===== config.mk =====
export PLATFORM = asap7
export DESIGN_NAME = serial_addsub
export DESIGN_NICKNAME = d
export VERILOG_FILES = /design/src/rtl/serial_addsub.sv
export SDC_FILE = /design/constraint.sdc
export NUM_CORES = 1
export LEC_CHECK = 0
export ABC_AREA = 1
export BUFFER_PORTS_ARGS = -buffer_cell BUFx2_ASAP7_75t_R
export CORE_MARGIN = 0.75
export CORE_UTILIZATION = 39
export CORNER = TC
export DETAILED_ROUTE_END_ITERATION = 7
export MAX_ROUTING_LAYER = M5
export SETUP_SLACK_MARGIN = 10.0
export SLEW_MARGIN = 20
export SYNTH_ARGS = -nofsm -noshare
export SYNTH_HDL_FRONTEND = slang
export SYNTH_SLANG_ARGS = --single-unit

===== constraint.sdc =====
# times in ps, capacitances in fF
create_clock -name clk -period 275 [get_ports clk]
set_clock_uncertainty 5 [all_clocks]
set_input_delay 41.25 -clock clk [delete_from_list [all_inputs] [get_ports clk]]
set_output_delay 41.25 -clock clk [all_outputs]
set_load 1 [all_outputs]

===== src/rtl/serial_addsub.sv =====
// Bit-serial add/subtract: one full-adder cell reused LSB first over WIDTH clocks.
// Produces result plus N/Z/V/carry flags with a start/busy/done handshake.

module full_adder_1bit (
    input  logic a,
    input  logic b,
    input  logic cin,
    input  logic sub,
    output logic s,
    output logic cout
);
    logic bx;

    assign bx   = b ^ sub;
    assign s    = a ^ bx ^ cin;
    assign cout = (a & bx) | (a & cin) | (bx & cin);
endmodule

module serial_addsub #(
    parameter int WIDTH = 16,
    parameter int CNT_W = 5
) (
    input  logic             clk,
    input  logic             rst,
    input  logic             start,
    input  logic [WIDTH-1:0] a,
    input  logic [WIDTH-1:0] b,
    input  logic             sub,
    output logic             busy,
    output logic             done,
    output logic [WIDTH-1:0] result,
    output logic             cout,
    output logic             ovfl,
    output logic             zero,
    output logic             neg
);
    typedef enum logic [1:0] {
        IDLE = 2'd0,
        RUN  = 2'd1,
        DONE = 2'd2
    } state_t;

    state_t state, state_next;

    logic [WIDTH-1:0] sa, sb, sr, sr_next;
    logic [CNT_W-1:0] cnt;
    logic             c;
    logic             subl;
    logic             fa_s, fa_cout;
    logic             last;

    full_adder_1bit u_fa (
        .a    (sa[0]),
        .b    (sb[0]),
        .cin  (c),
        .sub  (subl),
        .s    (fa_s),
        .cout (fa_cout)
    );

    assign sr_next = {fa_s, sr[WIDTH-1:1]};
    assign last    = (cnt == CNT_W'(WIDTH - 1));
    assign busy    = (state == RUN);
    assign done    = (state == DONE);

    always_ff @(posedge clk or posedge rst) begin
        if (rst) state <= IDLE;
        else     state <= state_next;
    end

    always_comb begin
        state_next = state;
        case (state)
            IDLE:    if (start) state_next = RUN;
            RUN:     if (last) state_next = DONE;
            DONE:    state_next = IDLE;
            default: state_next = IDLE;
        endcase
    end

    always_ff @(posedge clk or posedge rst) begin
        if (rst) begin
            sa     <= '0;
            sb     <= '0;
            sr     <= '0;
            cnt    <= '0;
            c      <= 1'b0;
            subl   <= 1'b0;
            result <= '0;
            cout   <= 1'b0;
            ovfl   <= 1'b0;
            zero   <= 1'b0;
            neg    <= 1'b0;
        end else begin
            case (state)
                IDLE: begin
                    if (start) begin
                        sa   <= a;
                        sb   <= b;
                        subl <= sub;
                        // Initial carry of 1 completes A + ~B + 1
                        c    <= sub;
                        cnt  <= '0;
                    end
                end
                RUN: begin
                    c   <= fa_cout;
                    sa  <= sa >> 1;
                    sb  <= sb >> 1;
                    sr  <= sr_next;
                    cnt <= cnt + CNT_W'(1);
                    if (last) begin
                        result <= sr_next;
                        cout   <= fa_cout;
                        // c still holds the carry into the MSB here
                        ovfl   <= c ^ fa_cout;
                        zero   <= (sr_next == '0);
                        neg    <= fa_s;
                    end
                end
                default: ;
            endcase
        end
    end
endmodule


After elaboration in Yosys (flattened, before gate mapping)
Cells that the tools add are included.
- flip-flop bits (word level): 77
- input port bits: 36
- add/subtract/negate cells: 1
- equal/unequal tests: 5
- multiplexer cells: 11
- bitwise operators: 9
- reductions and logical operators: 7
- operators with widths (kind ; count):
    case mux 16 bit (2 select lines) ; 2
    two-way mux 16 bit ; 2
    zero test 16 bit ; 1
    case mux 5 bit (2 select lines) ; 1
    AND reduction 2 bit ; 4
    adder 5 x 1 -> 5 bit (second input constant) ; 1
    == test 5 x 4 -> 1 bit (second input constant) ; 1
    two-way mux 5 bit ; 1
    two-way mux 2 bit ; 2
    case mux 2 bit (2 select lines) ; 1
    bitwise XOR 1 bit ; 4
    AND 1 bit ; 3
    == test 2 x 1 -> 1 bit (second input constant) ; 1
    == test 2 bit (second input constant) ; 1
    zero test 2 bit ; 1
    inequality test 2 x 1 -> 1 bit (second input constant) ; 1
    inequality test 2 bit (second input constant) ; 1
    OR 1 bit ; 2
    case mux 1 bit (2 select lines) ; 1
    nonzero test 2 bit ; 1
    two-way mux 1 bit ; 1

Depth between registers and ports, before layout
Gate-level depths: netlist of the first run.
- word-level depth: 5
- mapped depth: 7

By module
A second synthesis of the first run with hierarchy kept.
- cell total of the unflattened synthesis: 391
- area, all modules: 58.495 µm²
- by module, submodules not included (module ; instances ; cells an instance ; area an instance (µm²) ; sequential area each (µm²)):
    serial_addsub ; 1 ; 387 ; 58.028 ; 28.431
    full_adder_1bit ; 1 ; 4 ; 0.467 ; 0.000

Least setup slack after synthesis of the first run
No wires, ideal clock.
- path kind: register -> register
- from: register sb[0]
- to: register zero
- library setup time: 27.2 ps
- arrival time: 220.9 ps
- setup slack: 21.9 ps
- stages on the path, launching flop included: 8
- buffers on the path: 0
- period minus slack after synthesis: 253.1 ps
- cells stage by stage: DFFASRHQNx1 > XOR2x2 > FAx1 > NAND2x1 > NOR2x1 > AND2x2 > NAND2x1 > OAI21x1
- word-level cells in the longest chain between the ends: 4
- ends and longest elaborated chain (what ; line ; text):
    start: declaration ; 45 ; logic [WIDTH-1:0] sa, sb, sr, sr_next;
    start signal: assignment ; 109 ; sb <= sb >> 1;
    bitwise XOR 1 bit ; 14 ; assign bx = b ^ sub;
    bitwise XOR 1 bit (2 in a row) ; 15 ; assign s = a ^ bx ^ cin;
    zero test 16 bit ; 117 ; zero <= (sr_next == '0);
    end signal: assignment ; 117 ;
    end: declaration ; 34 ; output logic zero,
No other way between the ends.
A chain may end at the register's enable or synchronous reset.

Final worst setup path of the first run
- from: register subl
- to: register zero
- word-level cells in the longest chain between the ends: 4
- ends and longest elaborated chain (what ; line ; text):
    start: declaration ; 48 ; logic subl;
    start signal: assignment ; 100 ; subl <= sub;
    bitwise XOR 1 bit ; 14 ;
    bitwise XOR 1 bit (2 in a row) ; 15 ;
    zero test 16 bit ; 117 ;
No other way between the ends.

==> results of run 1 <==
[power breakdown]
part / internal (mW) / switching, mW
Combinational: 0.356 / 0.443
Clock: 0.124 / 0.106
Sequential: 0.527 / 0.108
Total: 1.01 / 0.656
[placed cells by master, fill, tap and decap left out, types with 2 or more instances in the layout]
cell         count
OAI22x1         31
AO22x1           2
NOR3x1          17
NAND2x1         12
AOI21x1         19
BUFx8            2
BUFx10           2
XOR2x2           2
INVx2            4
BUFx4           10
INVx1           44
BUFx6f           6
OAI21x1          6
DFFASRHQNx1     75
TIEHIx1         75
AND3x1           2
BUFx3           19
AND2x2           2
NOR2x1          71
BUFx2           93
AO21x1          51
NOR2x2           2
[worst max-delay path: stages (launching register included)]
cell         delay, ps
DFFASRHQNx1         65
XOR2x2              42
FAx1                63
NAND2x1             24
NOR2x1              12
AND2x2              22
NAND2x1             11
OAI21x1             10
[registers in the layout, summed over array words and instances, names as in the netlist]
signal  count
cout        1
sb         16
sr         15
sa         16
ovfl        1
cnt         5
c           1
zero        1
subl        1
state       2
result     16
[repair_timing]
action / 4_1_cts / 5_1_grt
setup endpoints to repair: 1 / 3
setup buffers: 1 / 13
gates cloned: 1 / 0
resized for setup: 2 / 0
hold endpoints to repair: 34 / 0
pin swaps: 1 / 2
hold buffers: 33 / 0
[cell families after synthesis]
family          count (synthesis)  share of synthesized area
compound gates                110                      0.212
xor+xnor                        3                    0.00833
fa+ha+maj                       1                    0.00353
buf+inv                        74                     0.0911
flops                          75                      0.492
other cells                     1                   0.000757
simple gates                  108                      0.192
[per-layer routing]
layer | global-route usage | part of all wire
M5 | 0.0190 | 0.030
M2 | 0.156 | 0.40
M3 | 0.140 | 0.50
M7 | - | 0
M6 | - | 0
M4 | 0.0249 | 0.068
[area by class of cell]
type,count,area [um^2]
fillers,757,72.3
flip-flops and latches,75,28.4
multi-input cells,222,24.0
repair buffers,117,9.46
tie cells,75,3.28
well taps,88,2.57
inverters,50,2.32
clock buffers,16,1.90
[Yosys cell counts (5+ instances only)]
cell / n
OAI21x1: 6
AO21x1: 51
OAI22x1: 31
NOR2x1: 71
NOR3x1: 17
NAND2x1: 12
DFFASRHQNx1: 75
BUFx3: 8
AOI21x1: 19
INVx1: 45
BUFx12f: 5
BUFx2: 9
[through the flow]
stage / util / setup slack [ps] / hold slack (ps) / instances / power [mW]
finish: 0.499 / 15.6 / 6.71 / 643 / 1.66
global route: 0.499 / 8.74 / 1.85 / 643 / 1.74
CTS: 0.491 / 10.4 / 5.10 / 630 / 1.64
detailed placement: 0.459 / 10.0 / 52.1 / 579 / 1.40
global placement: 0.459 / 13.3 / 52.0 / 579 / 1.39
floorplan: - / 21.9 / 42.8 / 446 / 1.32
[final timing paths]
kind                       slack, ps     end  depth (start not counted)
max                               16    zero                          7
min                                7  sb[15]                          3
max reg2reg                       16    zero                          7
min reg2reg                       52   sa[5]                          1
max in group asynchronous        218  cnt[1]                          3
min in group asynchronous          8    ovfl                          3
==> flow_results.org, run 1 <==
** Outcome
- The run finished with clean final reports.

** Synth
- The synthesized netlist contains 27 unique library cells.
- Flop and latch count out of synthesis :: between 70 and 80
- In the synthesized netlist the async set-or-reset flop fraction comes to 1.00.
- Share of Yosys cell area claimed by the top area cell type :: 0.492
- Avg Synthesized Cell Area :: between 0.15 and 0.2 um^2
- Most frequently used flop master after synthesis :: DFFASRHQNx1
- For this run, the number of Yosys warnings is 1.
- After synthesis the cells add up to 57.8 um^2.
- Share of the yosys chip area belonging to registers :: 0.492
- Summed over all instances, the cell type with the most area after synthesis is DFFASRHQNx1.
- Synth Instances :: 372
- Sorting the synthesized cells by area gives the leading types as DFFASRHQNx1, NOR2x1, OAI22x1.

** Power
- PwrDens :: between 20000 and 25000 nW/um^2
- For this design the static power due to leakage is about 46 nW.
- Peak ir drop on the vdd network :: 5.14 mV

** Critical path
- In this run the worst path has a maximum fanout of 2.
- The worst setup path is launched from a flop.
- Req. time, crit path :: ~330 ps
- Launch point of the worst path :: subl
- The critical path in this run is classified as reg -> reg.
- For the worst setup path, the data arrival time is 312 ps.
- Startpoint of the worst register-to-register path :: subl
- Kind of end point of the critical path :: flop

** Timing
- Hold Vio Cnt, Final :: 0
- Share of the clock period used by the worst path after layout :: 0.943
- The number of max-slew violations in the final report came to 0.
- Measured slew at the worst slew-check pin :: 129 ps
- Measured against its own limit, the worst slew margin works out to 0.597.
- Setup repair after global routing could not meet its margin everywhere.
- After routing, the total negative slack on setup checks comes to 0 ps.
- # setup viols final :: 0
- Highest clock rate :: 3850 MHz
- Final critical path time including I/O delays and setup :: about 260 ps

** Global route
- Number of global-route vias before repair :: 3703
- Maximum number of pins on one net before global-route repair :: 76
- The first global-routing pass estimated about 1700 um of wire.
- Global routing finished with a remaining overflow of 0.
- For this run, the total global-route usage over all layers was measured as 0.0905.

** Floorplanning
- Io pins :: a little under 60
- Measured along the x axis, the die boundary spans ~14 um.
- The initialized floorplan defines between 40 and 50 standard-cell rows.
- In this run the vertical extent of the chip is 13.7 um.
- The die covers between 150 and 200 um^2.
- Area of the core :: roughly 140 um^2
- Starting density of the core :: 0.400

** Clock tree
- H-tree Lvls :: 3
- Clock latency on the worst-skew pair :: 63 ps
- TritonCTS built the clock tree.
- TritonCTS Sinks :: between 70 and 80
- Counting along the longest clock path gives a buffer depth of 2.
- The tree is rooted in a BUFx4.
- After clock tree synthesis, the clock-pin slew on the worst setup and hold paths is approximately 22 ps.
- TritonCTS created 9 clock buffers.

** Worst hold path
- Hold Crit Class :: in -> reg
- In this run the most critical hold path is launched from b[15].

** Routing
- The routed design uses about 490 um of M3 wire.
- Dividing the detail-routed wire length by the instance count gives between 1.5 and 2 um.
- Vias per Instance :: about 5.9
- Total wire length :: ~980 um
- DRC violation count after routing :: 0
- The routed layout has between 3000 and 4000 vias.
- After detailed routing, the M4 layer carries roughly 66 um of wire.
- Post-detailed-route count of antenna-violating nets :: 0
- For this block, the initial DRC count from the detailed router was just over 90.
- Total iterations of the first detailed-routing run :: 4
- Wire length on M2 :: 393 um

** Final layout
- Total number of nets in the final design :: a little under 600
- The repair_antennas step left the layout with diodes totalling 0.
- The finished cells cover approximately 72 um^2.
- Share of final-layout standard cells stronger than drive strength 1 :: 0.265
- The area growth from synthesis to layout is 24.6%.

** Run
- Max-capacitance violation count :: 0

** Place
- During placement, the flow inserted port buffers numbering 57.
- Summed over all nets, the half-perimeter wirelength after detailed placement is ~630 um.
- In this run the cell area measured after placement is 66.3 um^2.
- The congestion estimate from routability-driven global placement came to around 0.55.
Note: power is estimated with default switching activity, not from simulation.
==> run 2, diff against run 1 <==
Settings changed: GPL_TIMING_DRIVEN from default to 0, HOLD_SLACK_MARGIN from default to 3.0.
==> flow_results.org, run 2 (same netlist as run 1, synthesis figures left out) <==
** Place
- Half-perimeter wire length after placement :: 753 um (+19%)
- Port Buffer Count :: 57 (unchanged)
- The routability-driven placement congestion ratio was 0.591 (+6.6%).

** Critical path
- The worst setup path is captured at a flop.
- On the critical path, the stage with the largest delay is an instance of DFFASRHQNx1.
- The worst setup path is launched from a flop.
- Worst reg2reg setup slack :: 8 ps (-8 ps)
- Maximum fanout along the worst path :: 3 (+1)
- In this design, the critical path's most frequently occurring cell is NAND2x1.
- Grouping stages by cell kind, the critical path spends the most delay in flip-flops.
- The endpoint identified for the worst register-to-register timing path is zero.
- The largest incremental delay on the critical path came to 67 ps (about the same).
- Kind of critical path :: reg -> reg
- The signal on the critical path passes through XOR2x2 > FAx1 > NAND2x1 > NOR2x1 > AND2x2 > NAND2x1 > OAI21x1.
- Startpoint of the worst register-to-register path :: sb[0]
- Number of buffer and inverter stages on the critical path :: 0 (unchanged)
- The signal arrival time at the worst endpoint was 306 ps (-6 ps).
- Depth of the worst register-to-register path :: 7 (unchanged)
- The required time at the endpoint of the critical path came to 314 ps (-14 ps).

** Floorplanning
- The die height came to 13.7 um (unchanged).
- The die width is 13.7 um (unchanged).
- Starting density of the core :: 0.400 (unchanged)
- The boundary pin count is 58 (unchanged).
- Area of the core :: 144 um^2 (unchanged)
- The overall die area came to 187 um^2 (unchanged).
- Rows :: 44 (unchanged)

** Final layout
- Commonest non-fill, non-tap cell in the layout :: BUFx2
- The share of post-route cells with drive strength above 1 was 0.275 (+0.0104).
- In the final layout, the registers with the most flip-flops are result: 16 flops, sa: 16 flops, sb: 16 flops.
- Relative to the synthesized area, the layout overhead comes to 27.3%.
- Ant. Diodes :: 0 (unchanged)
- In the layout the commonest cells are BUFx2, DFFASRHQNx1, TIEHIx1, NOR2x1, AO21x1.
- The number of nets in the finished design came to 595 (+1.4%).

** Timing
- Max_slew headroom :: 0.764 (+0.167)
- RSZ-0062 raised after global routing :: true
- The worst hold slack after final layout is 8.31 ps (+1.61 ps).
- Final Slew Violations :: 0 (unchanged)
- The number of setup violations in the final report came to 0 (unchanged).
- The number of endpoints with negative hold slack in the final report came to 0 (unchanged).
- The maximum operating frequency was 3750 MHz (-2.8%).
- Measured slew at the worst slew-check pin :: 75.4 ps (-53.5 ps)
- The final critical path time including I/O delays and setup was 267 ps (+7.57 ps).
- Share of the clock period used by the worst path after layout :: 0.971 (+0.0275)

** Clock tree
- CTS tree :: done
- Clock transition at the registers of the reported paths :: 23 ps (about the same)
- The maximum clock path buffer count is 2 (unchanged).
- TritonCTS Sinks :: 75 (unchanged)
- Clk Tree Root Cell :: BUFx4
- The TritonCTS buffer count came to 9 (unchanged).
- The number of H-tree levels came to 3 (unchanged).
- The source-to-sink clock delay at the later pin of the worst-skew pair was 63 ps (about the same).

** Routing
- The detailed-route wire length is 1040 um (+6.9%).
- Via count :: 3782 (-0.73%)
- Per-cell routed wire length :: 1.60 um (+5.5%)
- Number of design-rule violations left by the first detailed-router iteration :: 71 (-22%)
- The via density per instance was 5.81 (-2.0%).
- The first-pass iteration count of the detailed router came to 3 (-1).
- DRC violation count after routing :: 0 (unchanged)
- The number of nets with antenna violations after detailed routing was 0 (unchanged).

** Worst hold path
- Hold Crit Class :: in -> reg
- Endpoint of the worst hold path :: sb[3]
- Hold path start :: b[3]
- Hold Path Depth :: 4 (+1)

** Global route
- The global-route usage over all layers was 0.0982 (+0.00769).
- The first-pass GRT wire length came to 1760 um (+6.5%).
- Maximum number of pins on one net before global-route repair :: 36 (-53%)
- The total congestion overflow was 0 (unchanged).
- The number of global-route vias before repair came to 3842 (+3.8%).

** Power
- The leakage power total came to 48.4 nW (+5.9%).
- The overall power after layout came to 1.70 mW (+2.4%).
- Peak ir drop on the vdd network :: 4.35 mV (-15%)
- The ratio of total power to cell area was 23100 nW/um^2 (+0.20%).

** Run
- The max-cap violation count was 0 (unchanged).

** Outcome
- The flow ran to the end, and the final reports show no timing, DRC or antenna violations.
## run 2: how the worst max path moves through the flow
stage,slack [ps],start,cells past startpoint,end
global route,0.7,sb[0],7,zero
floorplan,22,sb[0],7,zero
finish,8,sb[0],7,zero
CTS,10,sb[0],7,zero
global placement,-48,rst,2,result[0]
detailed placement,3,sb[0],7,zero
## run 2: report_power, final
| group | switching (mW) | internal (mW) | total, mW |
|---|---|---|---|
| clock | 0.107 | 0.124 | 0.231 |
| combinational | 0.457 | 0.379 | 0.837 |
| sequential | 0.108 | 0.527 | 0.635 |
| total | 0.672 | 1.03 | 1.70 |
## run 2: layout make-up
class | instances | area, um^2
fillers | 785 | 70.8
flip-flops and latches | 75 | 28.4
multi-input cells | 222 | 24.0
repair buffers | 102 | 8.05
tie cells | 75 | 3.28
plain buffers | 23 | 2.93
well taps | 88 | 2.57
inverters | 50 | 2.35
clock buffers | 16 | 1.90
## run 2: metrics by stage
| stage | setup slack, ps | setup TNS, ps | cell area, um^2 | std cells | util |
|---|---|---|---|---|---|
| 2_1_floorplan | 21.9 | 0 | 61.0 | 446 | - |
| 3_3_place_gp | -47.9 | -3431 | 67.7 | 591 | 0.469 |
| 3_5_place_dp | 2.83 | 0 | 68.4 | 593 | 0.474 |
| 4_1_cts | 10.1 | 0 | 73.2 | 648 | 0.507 |
| 5_1_grt | 0.655 | 0 | 73.5 | 651 | 0.509 |
| 6_report | 8.00 | 0 | 73.5 | 651 | 0.509 |
## run 2: per-layer routing
metal / global-route usage / up-vias / routed length (um)
M6: - / 0 / 0
M7: - / - / 0
M4: 0.0162 / 34 / 53
M5: 0.0307 / 0 / 40
M2: 0.173 / 2108 / 440
M3: 0.150 / 136 / 510
M1: - / 1504 / -
## run 2: worst reg2reg max path: stages (launching register included)
cell         delay, ps
DFFASRHQNx1         67
XOR2x2              42
FAx1                64
NAND2x1             17
NOR2x1              11
AND2x2              21
NAND2x1              9
OAI21x1             11
## run 2: timing repair
action	4_1_cts	5_1_grt
setup buffers	5	2
pin swaps	0	2
hold buffers	35	1
gates resized for setup	1	4
endpoints found under the setup margin	3	4
endpoints found under the hold margin	52	1
